## config.mk

```make
export PLATFORM = asap7
export DESIGN_NAME = xcheck_sched
export DESIGN_NICKNAME = d
export VERILOG_FILES = /design/src/rtl/xcheck_sched.sv
export SDC_FILE = /design/constraint.sdc
export NUM_CORES = 1
export LEC_CHECK = 0
export ABC_AREA = 1
export BUFFER_PORTS_ARGS = -buffer_cell BUFx2_ASAP7_75t_R
export CORE_ASPECT_RATIO = 0.8
export CORE_UTILIZATION = 53
export CORNER = TC
export DETAILED_ROUTE_END_ITERATION = 12
export GPL_ROUTABILITY_DRIVEN = 1
export GPL_TIMING_DRIVEN = 0
export PLACE_DENSITY = 0.84
export REMOVE_ABC_BUFFERS = 1
export SYNTH_ARGS = -nofsm -noshare
export SYNTH_HDL_FRONTEND = slang
export SYNTH_SLANG_ARGS = --single-unit
```

## constraint.sdc

```tcl
# times in ps, capacitances in fF
create_clock -name clk_i -period 440 [get_ports clk_i]
set_clock_uncertainty 20 [all_clocks]
set_input_delay 88 -clock clk_i [delete_from_list [all_inputs] [get_ports clk_i]]
set_output_delay 88 -clock clk_i [all_outputs]
set_load 5 [all_outputs]
```

## src/rtl/xcheck_sched.sv

```systemverilog
// Round-robin scheduler that shares one X-check unit among CH_NUM channels.
// It collects the checker verdicts into sticky flags, a saturating counter, a first-offender ID and an irq.
module xcheck_sched #(
    parameter int CH_NUM      = 4,
    parameter int DATA_WIDTH  = 32,
    parameter int CNT_WIDTH   = 16,
    parameter int HALT_ON_ERR = 1,
    localparam int ID_W       = $clog2(CH_NUM)
) (
    input  logic                         clk_i,
    input  logic                         rst_i,
    input  logic                         en_i,
    input  logic                         clr_i,
    input  logic [CH_NUM-1:0]            req_i,
    input  logic [CH_NUM*DATA_WIDTH-1:0] dat_i,
    output logic [CH_NUM-1:0]            gnt_o,
    output logic                         chk_vld_o,
    output logic [DATA_WIDTH-1:0]        chk_dat_o,
    output logic [ID_W-1:0]              chk_id_o,
    input  logic                         chk_err_i,
    output logic [CH_NUM-1:0]            err_flag_o,
    output logic [CNT_WIDTH-1:0]         err_cnt_o,
    output logic [ID_W-1:0]              first_id_o,
    output logic                         irq_o
);

    typedef enum logic [1:0] {ST_IDLE, ST_SCAN, ST_TRIP} state_t;

    state_t                 r_state;
    logic [ID_W-1:0]        r_ptr;
    logic                   r_vld;
    logic [DATA_WIDTH-1:0]  r_dat;
    logic [ID_W-1:0]        r_id;
    logic [CH_NUM-1:0]      r_flag;
    logic [CNT_WIDTH-1:0]   r_cnt;
    logic [ID_W-1:0]        r_first;
    logic                   r_irq;

    logic [DATA_WIDTH-1:0]  w_words [CH_NUM];
    logic                   w_hit;
    logic [ID_W-1:0]        w_win;
    logic [ID_W-1:0]        w_ptr_nxt;
    logic                   w_err;
    logic                   w_trip;
    logic                   w_any;
    logic [CH_NUM-1:0]      w_gnt;

    // Scan downward from the farthest offset so the nearest requester at/after the pointer wins.
    function automatic logic [ID_W:0] pick(input logic [CH_NUM-1:0] req, input logic [ID_W-1:0] ptr);
        logic [ID_W:0] res;
        int            idx;
        res = '0;
        for (int i = CH_NUM - 1; i >= 0; i--) begin
            idx = (int'(ptr) + i) % CH_NUM;
            if (req[idx]) res = {1'b1, ID_W'(idx)};
        end
        return res;
    endfunction

    always_comb begin
        for (int k = 0; k < CH_NUM; k++) begin
            w_words[k] = dat_i[k*DATA_WIDTH +: DATA_WIDTH];
        end
    end

    // A verdict that trips the halt blocks any grant in that same cycle; clr_i overrides it.
    assign w_err  = r_vld && chk_err_i;
    assign w_trip = (HALT_ON_ERR != 0) && (r_state == ST_SCAN) && w_err && !clr_i;
    assign {w_hit, w_win} = pick(req_i, r_ptr);
    assign w_any  = (r_state == ST_SCAN) && en_i && !w_trip && w_hit;
    assign w_ptr_nxt = (w_win == ID_W'(CH_NUM - 1)) ? '0 : w_win + 1'b1;

    always_comb begin
        w_gnt = '0;
        if (w_any) w_gnt[w_win] = 1'b1;
    end

    always_ff @(posedge clk_i) begin
        if (rst_i) begin
            r_state <= ST_IDLE;
            r_ptr   <= '0;
            r_vld   <= 1'b0;
            r_dat   <= '0;
            r_id    <= '0;
            r_flag  <= '0;
            r_cnt   <= '0;
            r_first <= '0;
            r_irq   <= 1'b0;
        end else begin
            r_vld <= w_any;
            if (w_any) begin
                r_dat <= w_words[w_win];
                r_id  <= w_win;
                r_ptr <= w_ptr_nxt;
            end

            if (clr_i) begin
                r_flag  <= '0;
                r_cnt   <= '0;
                r_first <= '0;
                r_irq   <= 1'b0;
            end else if (w_err) begin
                r_flag[r_id] <= 1'b1;
                if (r_cnt != {CNT_WIDTH{1'b1}}) r_cnt <= r_cnt + 1'b1;
                if (!r_irq) begin
                    r_first <= r_id;
                    r_irq   <= 1'b1;
                end
            end

            case (r_state)
                ST_IDLE: if (en_i) r_state <= ST_SCAN;
                ST_SCAN: begin
                    if (w_trip)     r_state <= ST_TRIP;
                    else if (!en_i) r_state <= ST_IDLE;
                end
                ST_TRIP: if (clr_i) r_state <= en_i ? ST_SCAN : ST_IDLE;
                default: r_state <= ST_IDLE;
            endcase
        end
    end

    assign gnt_o      = w_gnt;
    assign chk_vld_o  = r_vld;
    assign chk_dat_o  = r_dat;
    assign chk_id_o   = r_id;
    assign err_flag_o = r_flag;
    assign err_cnt_o  = r_cnt;
    assign first_id_o = r_first;
    assign irq_o      = r_irq;

endmodule

```

Yosys cells after proc, flatten, opt, wreduce, memory -nomap -nowiden:

Index checks and enable logic that the tools add are counted.

* add/sub/neg operators: 5
* multipliers: 0
* divide/modulo/power cells: 0
* magnitude comparators: 9
* equal/unequal tests: 7
* shift operators: 0
* mux-type cells: 30
* bitwise gates (word level): 6
* reduce and logical (&&, ||, !) cells: 18

Operator list (count)
* $bmux 32 s2: 1
* $mux 32: 2
* $add 16x1->16 const B: 1
* $ne 16x16->1 const B: 1
* $lt 3x4->1 const B: 3
* $mux 3: 4
* $mux 1: 10
* $mux 2: 5
* $lt 2x3->1 const B: 3
* $bmux 1 s2: 4
* $logic_and 1x1->1: 8
* $reduce_or 2->1: 4
* $pmux 2 s3: 1
* $add 2x1->2 const B: 2
* $add 2x2->2 const B: 2
* $demux 1 s2: 2
* $eq 2x2->1 const B: 2
* $ge 2x1->1 const B: 2
* $mux 4: 1
* $ne 2x2->1 const B: 2
* $or 4x4->4: 1
* $reduce_and 2->1: 2
* $and 1x1->1 const A: 3
* $ge 3x3->1 const B: 1
* other kinds (7): 8

* flip-flop bits (word level): 62
* bits in latches: 0
* RAM bits: 0
* memory bits (read-only): 0
* input port bits: 137
* output and inout port bits: 62
* logic and storage cells: 84
* memories: 0

Longest topological paths before layout:

Gate-level depths: netlist (run 1).

* depth in word-level cells: 15
* depth in mapped cells: 13
* gate-level depth less buffers: 11

Worst setup path before layout (run 1):

OpenSTA, ideal clock, no wires.

* path type: input to output
* start point: input port chk_err_i
* end point: output port gnt_o[0]
* arrival time: 307.4 ps
* data required time: 332.0 ps
* path slack: 24.6 ps
* stages: 10
* path buffers: 2
* cell sequence: INVx1 > NOR2x1 > INVx1 > OA21x2 > OA21x2 > BUFx6f > INVx1 > BUFx3 > NOR2x1 > AND2x2

* word-level cells in the longest chain between the ends: 7

Ends and longest elaborated chain
* from (decl): line 20 `input logic chk_err_i,`
* $logic_and 1x1->1: line 67 `assign w_err = r_vld && chk_err_i;`
* $logic_and 1x1->1 (2 in series): line 68 `assign w_trip = (HALT_ON_ERR != 0) && (r_state == ST_SCAN) && w_err && !clr_i;`
* $logic_not 1->1: line 70 `assign w_any = (r_state == ST_SCAN) && en_i && !w_trip && w_hit;`
* $logic_and 1x1->1 (2 in series): line 70
* $mux 4: line 75 `if (w_any) w_gnt[w_win] = 1'b1;`
* to (decl): line 16 `output logic [CH_NUM-1:0] gnt_o,`

Every way passes these cells.

Worst setup path in the final report (run 1):

* start point: register r_ptr[0]
* end point: output port gnt_o[1]

* word-level cells in the longest chain between the ends: 13
* elaborated cells between the ends (all ways): 25
* those cells by class: add/sub (3); order compare (2); mux (18); reduce/logical (2)

Ends and longest elaborated chain
* from (decl): line 30 `logic [ID_W-1:0] r_ptr;`
* from (signal assigned): line 94 `r_ptr <= w_ptr_nxt;`
* $add 2x2->2: line 54 `idx = (int'(ptr) + i) % CH_NUM;`
* $bmux 1 s2: line 55 `if (req[idx]) res = {1'b1, ID_W'(idx)};`
* $mux 1 (implied by the code) (2 in series): line 55
* $mux 3 (3 in series): line 55
* $mux 3 (*): line 55
* $lt 2x3->1 (implied by the code) or $ge 2x1->1 (tied branches): line 75
* $logic_and 1x1->1 (implied by the code): line 75
* $mux 1 (implied by the code): line 75
* $demux 1 s2: line 75
* $mux 4 (*): line 75

Every way passes the cells marked *; elsewhere a longest branch is shown, timed or not. The select of a mux whose other input is x is not followed.

==> results of run 1 <==
[worst paths after layout]
check                startpoint       endpoint  cells past startpoint
hold reg to reg   err_cnt_o[11]  err_cnt_o[11]                      1
setup / recovery       r_ptr[0]       gnt_o[1]                     10
setup reg to reg       r_ptr[0]   chk_dat_o[0]                     12
hold / removal    err_cnt_o[11]  err_cnt_o[11]                      1
[power breakdown]
group | total (W) | internal, W | switching, W
registers | 0.000181 | 0.000176 | 0.00000485
clock network | 0.000149 | 0.0000836 | 0.0000655
logic | 0.000254 | 0.000106 | 0.000147
[per-stage QoR]
step | hold WS, ps | std cells | instance area (um^2)
after floorplan | 31.6 | 588 | 71.0
after global placement | 33.0 | 864 | 87.7
after detailed placement | 33.4 | 877 | 90.7
after CTS | 33.4 | 924 | 96.4
after global routing | 35.3 | 933 | 97.6
final | 33.1 | 933 | 97.6
[what timing repair did]
item	4_1_cts	5_1_grt
gates cloned	6	0
gates resized for setup	31	7
endpoints found under the setup margin	41	18
pin swaps	11	8
setup buffers	25	9
[kinds of logic (layout without fill, tap and decap cells)]
logic type,count (synthesis),count (layout),synth area share [%]
AOI/OAI and AO/OA,213,215,31.3
DFF,62,62,23.4
buffers and inverters,130,347,12.8
and+or+nand+nor,222,223,30.8
xor gates and xnor gates,8,8,1.68
[Yosys cell counts (6+ instances only)]
cell type	count	share of area (%)
AOI21x1	86	13
OAI21x1	84	13
INVx1	78	4.4
NOR2x1	63	7.1
DFFHQNx1	62	23
NAND3x1	51	11
NAND2x1	43	4.9
AO21x1	26	2.9
AND3x1	25	2.8
AND2x2	21	2.4
BUFx2	16	1.5
BUFx6f	16	3.0
OA21x2	10	1.3
BUFx12f	7	2.4
NAND2x2	6	1.1
XOR2x2	6	1.2
[worst max-delay path, cell delays in order, from the launching register on]
cell      delay [ps]
DFFHQNx2          73
BUFx6f            28
XOR2x1            34
NOR2x1            24
OR2x2             26
AO21x2            29
NAND2x2           17
BUFx6f            22
OR3x1             22
INVx1             10
BUFx3             24
[final cells by class]
class / instances / area [um^2] / share of cell area, %
timing repair buffer: 246 / 21.1 / 21.6
clock buffer: 13 / 1.84 / 1.88
sequential: 62 / 18.1 / 18.6
tap: 78 / 2.27 / 2.33
clock inverter: 3 / 0.248 / 0.254
inverter: 83 / 3.89 / 3.99
timing repair inverter: 2 / 0.146 / 0.149
multi-input combinational: 446 / 50.0 / 51.2
[layout by cell type, fill, tap and decap left out, types with 6 or more instances in the layout]
master    netlist  routed
NOR2x2          2       8
BUFx10          0       7
OAI21x1        84      84
NOR2x1         63      57
NAND2x1        43      42
BUFx6f         16      11
BUFx3           4      31
XOR2x2          6       6
BUFx2          16     195
AO21x1         26      25
AND2x2         21      20
NAND2x2         6       8
AOI21x1        86      86
INVx1          78      76
AND3x1         25      25
BUFx4           0       9
NAND3x1        51      51
OA21x2         10      12
DFFHQNx1       62      60
[state kept, by name, indices dropped and copies added, names as in the netlist]
register / count
irq_o: 1
err_flag_o: 4
chk_dat_o: 32
r_ptr: 2
chk_vld_o: 1
chk_id_o: 2
first_id_o: 2
r_state: 2
err_cnt_o: 16
[per-layer routing]
metal	track usage, %	vias up	wire [um]
M4	6.80	103	296
M6	0	0	0
M5	3.86	0	103
M1	-	2519	-
M2	24.6	3333	642
M7	0	-	0
M3	23.5	458	912
==> flow_summary.toml, run 1 <==
[placement]
numPortBuffers = 198
pre_cts_ws_ps = -255
hpwlAfterDp_um = 1440
gp_congestion = 0.559

[die]
fp.dieH_um = 12.8
start_util_pct = 54.5
rows = 39
die_x_um = 15.5
die_area_um2 = 198
io_pins = 199
core_area_um2 = 142

[timing]
timing.final.ws_setup_ps = -42.8
tightest_slew_ps = 187
setup_viol_count_final = 4
hold_viol = 0
fin_crit_ps = 483
finalCritPeriodShare_pct = 110
relSlewSlack_pct = 41.5
fmax_mhz = 2070
rsz0062_at_grt = "yes"
fin_tns_setup_ps = -152
slew_viol_final = 0

[synth]
async_flop_share_pct = 0
ys_ff_latch = 62
yosysWarnings = 1
syn_area_um2 = 77.1
yosysUniqueCellTypes = 31
avgSynthCellArea_um2 = 0.121
ys.flop_type = "DFFHQNx1"
postSynthCellCount = 635
synth-seq-area-share_pct = 23.4

[clocking]
tritoncts = "built"
numClockSinks = 62
clkTransAtPathRegs_ps = 23
clockBufferDepth = 2
htreeDepth = 3
ctsHoldBuffers = 0
cts_made_buffers = 9
insertion_delay_ps = 62
cts_root_buf = "BUFx4"

[global_route]
grt_start_max_net_pins = 38
grt_pass1_wl_um = 3070
grt_usage_pct = 12.0
first_global_vias = 6327
grt_overflow = 0

[route]
drt_iter0_drc = 82
vias = 6413
drc = 0
drt-total-wl_um = 1950
wl_per_cell_um = 2.09
ant_nets = 0
viasPerCell = 6.87
firstDrtPassIters = 4

[setup_path]
cp-start-kind = "flop"
arrival_ps = 375
rrSetupSlack_ps = 25
crit_path_end_kind = "output pin"
crit_type = "reg -> out"
required_ps = 332
critPathMaxFanout = 5

[job]
maxCapViolCount = 0

[final_layout]
n_antenna_cell = 0
fin_util_pct = 68.9
syn_to_final_growth_pct = 26.5
finalNetCount = 987
fillers = 718
drive_above_1_share_pct = 39.5

[power_and_ir_drop]
p_total_w = 0.000583
power.density_nw_per_um2 = 5980
peakVddDrop_mv = 2.15
power_leakage_nw = 92.0

[outcome]
violations = "negative setup slack"
status = "finished with violations"

[worst_hold_path]
hp-class = "reg -> reg"
Note: power is estimated with default switching activity, not from simulation.
==> run 2: changes to the inputs <==
CORE_MARGIN = 0.75   (was default)
==> run 2 against run 1 <==
The run still ends with negative setup slack unresolved. First-iteration DRC count is 43% higher. Design area is 0.79% higher. Global-route usage is 0.53 points higher. Flip-flop and latch count stayed put. Critical endpoint unchanged. Largest power group unchanged.
==> flow_summary.toml, run 2 (synthesized netlist as in run 1, its figures left out) <==
[global_route]
grt_usage_pct = 12.5
grt_pass1_wl_um = 2960
grt_start_max_net_pins = 38
grt_overflow = 0
first_global_vias = 6361

[timing]
fmax_mhz = 2030
slew_viol_final = 0
hold_viol = 0
finalCritPeriodShare_pct = 112
fin_crit_ps = 494
relSlewSlack_pct = 37.6
timing.final.ws_setup_ps = -53.7
rsz0062_at_grt = "yes"
setup_viol_count_final = 4
tightest_slew_ps = 200

[route]
wl_per_cell_um = 2.02
drc = 0
ant_nets = 0
firstDrtPassIters = 3
viasPerCell = 6.95
drt_iter0_drc = 117
vias = 6559
drt-total-wl_um = 1910

[clocking]
numClockSinks = 62
ctsHoldBuffers = 0
cts_made_buffers = 9
clkTransAtPathRegs_ps = 24
htreeDepth = 3
clockBufferDepth = 2
tritoncts = "built"
cts_root_buf = "BUFx4"
insertion_delay_ps = 63

[placement]
hpwlAfterDp_um = 1390
gp_congestion = 0.576
dp_cells = 879
numPortBuffers = 198

[die]
start_util_pct = 54.5
io_pins = 199
fp.dieH_um = 12.3
core_area_um2 = 142
die_area_um2 = 184
rows = 39
die_x_um = 15.0

[final_layout]
drive_above_1_share_pct = 40.2
finalNetCount = 998
fin_util_pct = 69.5
largest_reg_flops = 32
final_common_cell = "BUFx2"
instances_no_fill = 944
syn_to_final_growth_pct = 27.5
n_antenna_cell = 0
mostFrequentLayoutCells = "194 x BUFx2, 86 x AOI21x1, 84 x OAI21x1, 75 x INVx1, 61 x NOR2x1"

[setup_path]
path_cells = "BUFx6f, XOR2x1, BUFx3, NOR2x1, NAND2x1, AO21x2, NAND2x2, BUFx6f, OR3x1, INVx1, BUFx3"
required_ps = 332
arrival_ps = 386
critPathMaxStageDelay_ps = 73
critPathMaxFanout = 5
cp-start-kind = "flop"
crit_type = "reg -> out"
crit_path_end_kind = "output pin"
critical-path-top-delay-family = "buffers and inverters"
critPathBufInv = 5
crit_slowest_cell = "DFFHQNx2"

[outcome]
violations = "negative setup slack"
status = "finished with violations"

[power_and_ir_drop]
power.density_nw_per_um2 = 6030
peakVddDrop_mv = 2.61
power_leakage_nw = 93.8

[worst_hold_path]
hp-class = "reg -> reg"

[job]
maxCapViolCount = 0
[run 2: cell types whose count changed in the layout (fill, tap and decap cells not counted), moves of 3 or more]
cell / change
BUFx12f: +3
BUFx3: +13
NOR2x2: -4
NOR2x1: +4
[run 2: path summary, 6_finish.rpt]
check                           slack, ps            end  depth (start not counted)          start
worst max-delay path                  -54       gnt_o[1]                         11       r_ptr[0]
worst max register to register         10  chk_dat_o[23]                         14       r_ptr[0]
worst min register to register         35  err_cnt_o[11]                          1  err_cnt_o[11]
worst min-delay path                   35  err_cnt_o[11]                          1  err_cnt_o[11]
[run 2: layer usage]
metal  vias to the layer above  global-route usage (%)  wire length [um]
M1                        2542                       -                 -
M7                           -                       0                 0
M4                         104                    5.69               268
M6                           0                       0                 0
M3                         515                    24.6               883
M5                           0                    3.59                82
M2                        3398                    27.2               673
[run 2: metrics by stage]
step / power (W) / setup slack [ps] / cell area, um^2 / TNS, ps / hold WS (ps)
finish: 0.000593 / -53.7 / 98.3 / -179 / 35.4
global placement: 0.000408 / -280 / 87.7 / -7882 / 33.0
CTS: 0.000588 / -56.5 / 96.3 / -215 / 34.8
global route: 0.000610 / -67.4 / 98.3 / -236 / 36.3
floorplan: 0.000357 / -204 / 71.0 / -5735 / 31.6
detailed placement: 0.000419 / -250 / 91.1 / -4939 / 34.9
[run 2: cell type report]
class	instances	area, um^2
Clock inverter	2	0.175
Clock buffer	14	2.08
Timing Repair inverter	2	0.146
Multi-Input combinational cell	446	49.8
Fill cell	698	43.2
Timing Repair Buffer	257	21.8
Sequential cell	62	18.1
Tap cell	78	2.27
Inverter	83	3.91
[run 2: report_power, final]
| group | internal (W) | switching, W |
|---|---|---|
| combinational | 0.000105 | 0.000147 |
| clock | 0.0000940 | 0.0000661 |
| sequential | 0.000176 | 0.00000481 |
[run 2: repair_timing]
action | CTS | global route
setup buffers | 20 | 24
endpoints found under the setup margin | 41 | 13
cloned | 6 | 1
gates resized for setup | 25 | 11
pin swaps | 9 | 20
==> run 3: changes to the inputs <==
--- a/config.mk
+++ b/config.mk
@@ -13,5 +13,4 @@
 export CORNER = TC
 export DETAILED_ROUTE_END_ITERATION = 12
-export GPL_ROUTABILITY_DRIVEN = 1
 export GPL_TIMING_DRIVEN = 0
 export PLACE_DENSITY = 0.84
==> constraint.sdc (replaced) <==
# times in ps, capacitances in fF
create_clock -name clk_i -period 440 [get_ports clk_i]
set_clock_uncertainty 20 [all_clocks]
set_input_delay 132 -clock clk_i [delete_from_list [all_inputs] [get_ports clk_i]]
set_output_delay 132 -clock clk_i [all_outputs]
set_load 5 [all_outputs]
==> run 3 against run 2 <==
The run still ends with negative setup slack unresolved. Cell count unchanged. Via count decreased by 0.93%. Setup slack lost 44 ps. Die area did not move. Utilization about the same. Clock power about the same. Worst hold slack hardly changed. First-iteration DRC count shrank 9.4%. Critical endpoint unchanged. Critical path type unchanged.
==> flow_summary.toml, run 3 (synthesized netlist as in run 1, its figures left out) <==
[route]
m3WireLength_um = 884
wl_per_cell_um = 2.02
drt_iter0_drc = 106
ant_nets = 0
drc = 0
firstDrtPassIters = 3
viasPerCell = 6.88
wl_m4_um = 267
wl_m2_um = 671
vias = 6498
drt-total-wl_um = 1910

[power_and_ir_drop]
peakVddDrop_mv = 2.60
power.density_nw_per_um2 = 6030
power_leakage_nw = 93.8

[placement]
gp_congestion = 0.576
pre_cts_ws_ps = -338
hpwlAfterDp_um = 1390
numPortBuffers = 198

[die]
die_area_um2 = 184
fp.dieH_um = 12.3
die_x_um = 15.0
io_pins = 199
start_util_pct = 54.5
core_area_um2 = 142
rows = 39

[timing]
fin_crit_ps = 537
fmax_mhz = 1860
timing.hold.ws_ps = 35.4
rsz0062_at_grt = "yes"
setup_viol_count_final = 4
tightest_slew_ps = 200
fin_tns_setup_ps = -355
relSlewSlack_pct = 37.6
slew_viol_final = 0
hold_viol = 0
timing.final.ws_setup_ps = -97.2
finalCritPeriodShare_pct = 122

[worst_hold_path]
hold-path-cell-count = 1
hp-class = "reg -> reg"

[global_route]
grt_start_max_net_pins = 38
grt_pass1_wl_um = 2960
grt_usage_pct = 12.5
first_global_vias = 6355
top_usage_layer = "M2"
grt_overflow = 0
m3_usage_pct = 24.6
grt_util_m2_pct = 27.2
gr-usage-m4_pct = 5.69

[final_layout]
syn_to_final_growth_pct = 27.5
drive_above_1_share_pct = 40.3
mostFrequentLayoutCells = "194 x BUFx2, 86 x AOI21x1, 84 x OAI21x1, 74 x INVx1, 61 x NOR2x1"
largest_reg_flops = 32
n_antenna_cell = 0
finalNetCount = 998
final_common_cell = "BUFx2"

[clocking]
htreeDepth = 3
clockBufferDepth = 2
insertion_delay_ps = 63
tritoncts = "built"
clkTransAtPathRegs_ps = 24
cts_made_buffers = 9
cts_root_buf = "BUFx4"
numClockSinks = 62

[setup_path]
cp-start-kind = "flop"
crit_path_end_kind = "output pin"
required_ps = 288
worstRegToRegCells = 14
critPathMaxFanout = 5
arrival_ps = 385
crit_type = "reg -> out"

[outcome]
status = "finished with violations"
violations = "negative setup slack"

[job]
maxCapViolCount = 0
## run 3: changes by cell type in the layout (fill, tap and decap cells not counted)
cell | previous run | this run
INVx1 | 75 | 74
INVx2 | 5 | 6
## run 3: path summary, 6_finish.rpt
| path | start | slack [ps] | end |
|---|---|---|---|
| max | r_ptr[0] | -97 | gnt_o[1] |
| min | err_cnt_o[11] | 35 | err_cnt_o[11] |
| max reg2reg | r_ptr[0] | 10 | chk_dat_o[23] |
| min reg2reg | err_cnt_o[11] | 35 | err_cnt_o[11] |
## run 3: critical path: stages (launching register included)
cell,delay (ps)
DFFHQNx2,74
BUFx6f,29
XOR2x1,32
BUFx3,25
NOR2x1,12
NAND2x1,11
AO21x2,26
NAND2x2,17
BUFx6f,25
OR3x1,33
INVx1,12
BUFx3,24
## run 3: layout make-up
class                      count  area [um^2]
multi-input combinational    446         49.8
fill                         703         43.2
timing repair buffer         257         21.8
sequential                    62         18.1
inverter                      83         3.92
tap                           78         2.27
clock buffer                  14         2.08
clock inverter                 2        0.175
timing repair inverter         2        0.146
## run 3: power by group
group	switching (W)	internal, W
Sequential	0.00000482	0.000176
Clock	0.0000662	0.0000940
Combinational	0.000147	0.000105
Total	0.000218	0.000375
## run 3: timing repair
item	in CTS	in global routing
gates resized for setup	26	11
setup endpoints to repair	41	13
pin swaps	9	20
endpoints found under the hold margin	0	0
gates cloned	6	1
hold buffers	0	0
setup buffers	20	24
## run 3: metal layers
metal	part of all wire [%]	vias to the layer above
M7	0	-
M6	0	0
M5	4.4	0
M4	14	106
M3	46	498
M2	35	3352
M1	-	2542
## run 3: per-stage QoR
step	utilization, %	instance area (um^2)	power, W	instances
CTS	68.0	96.3	0.000588	921
global route	69.5	98.4	0.000611	944
finish	69.5	98.4	0.000593	944
detailed placement	64.3	91.1	0.000419	879
global placement	61.9	87.7	0.000408	864
floorplan	-	71.0	0.000357	588
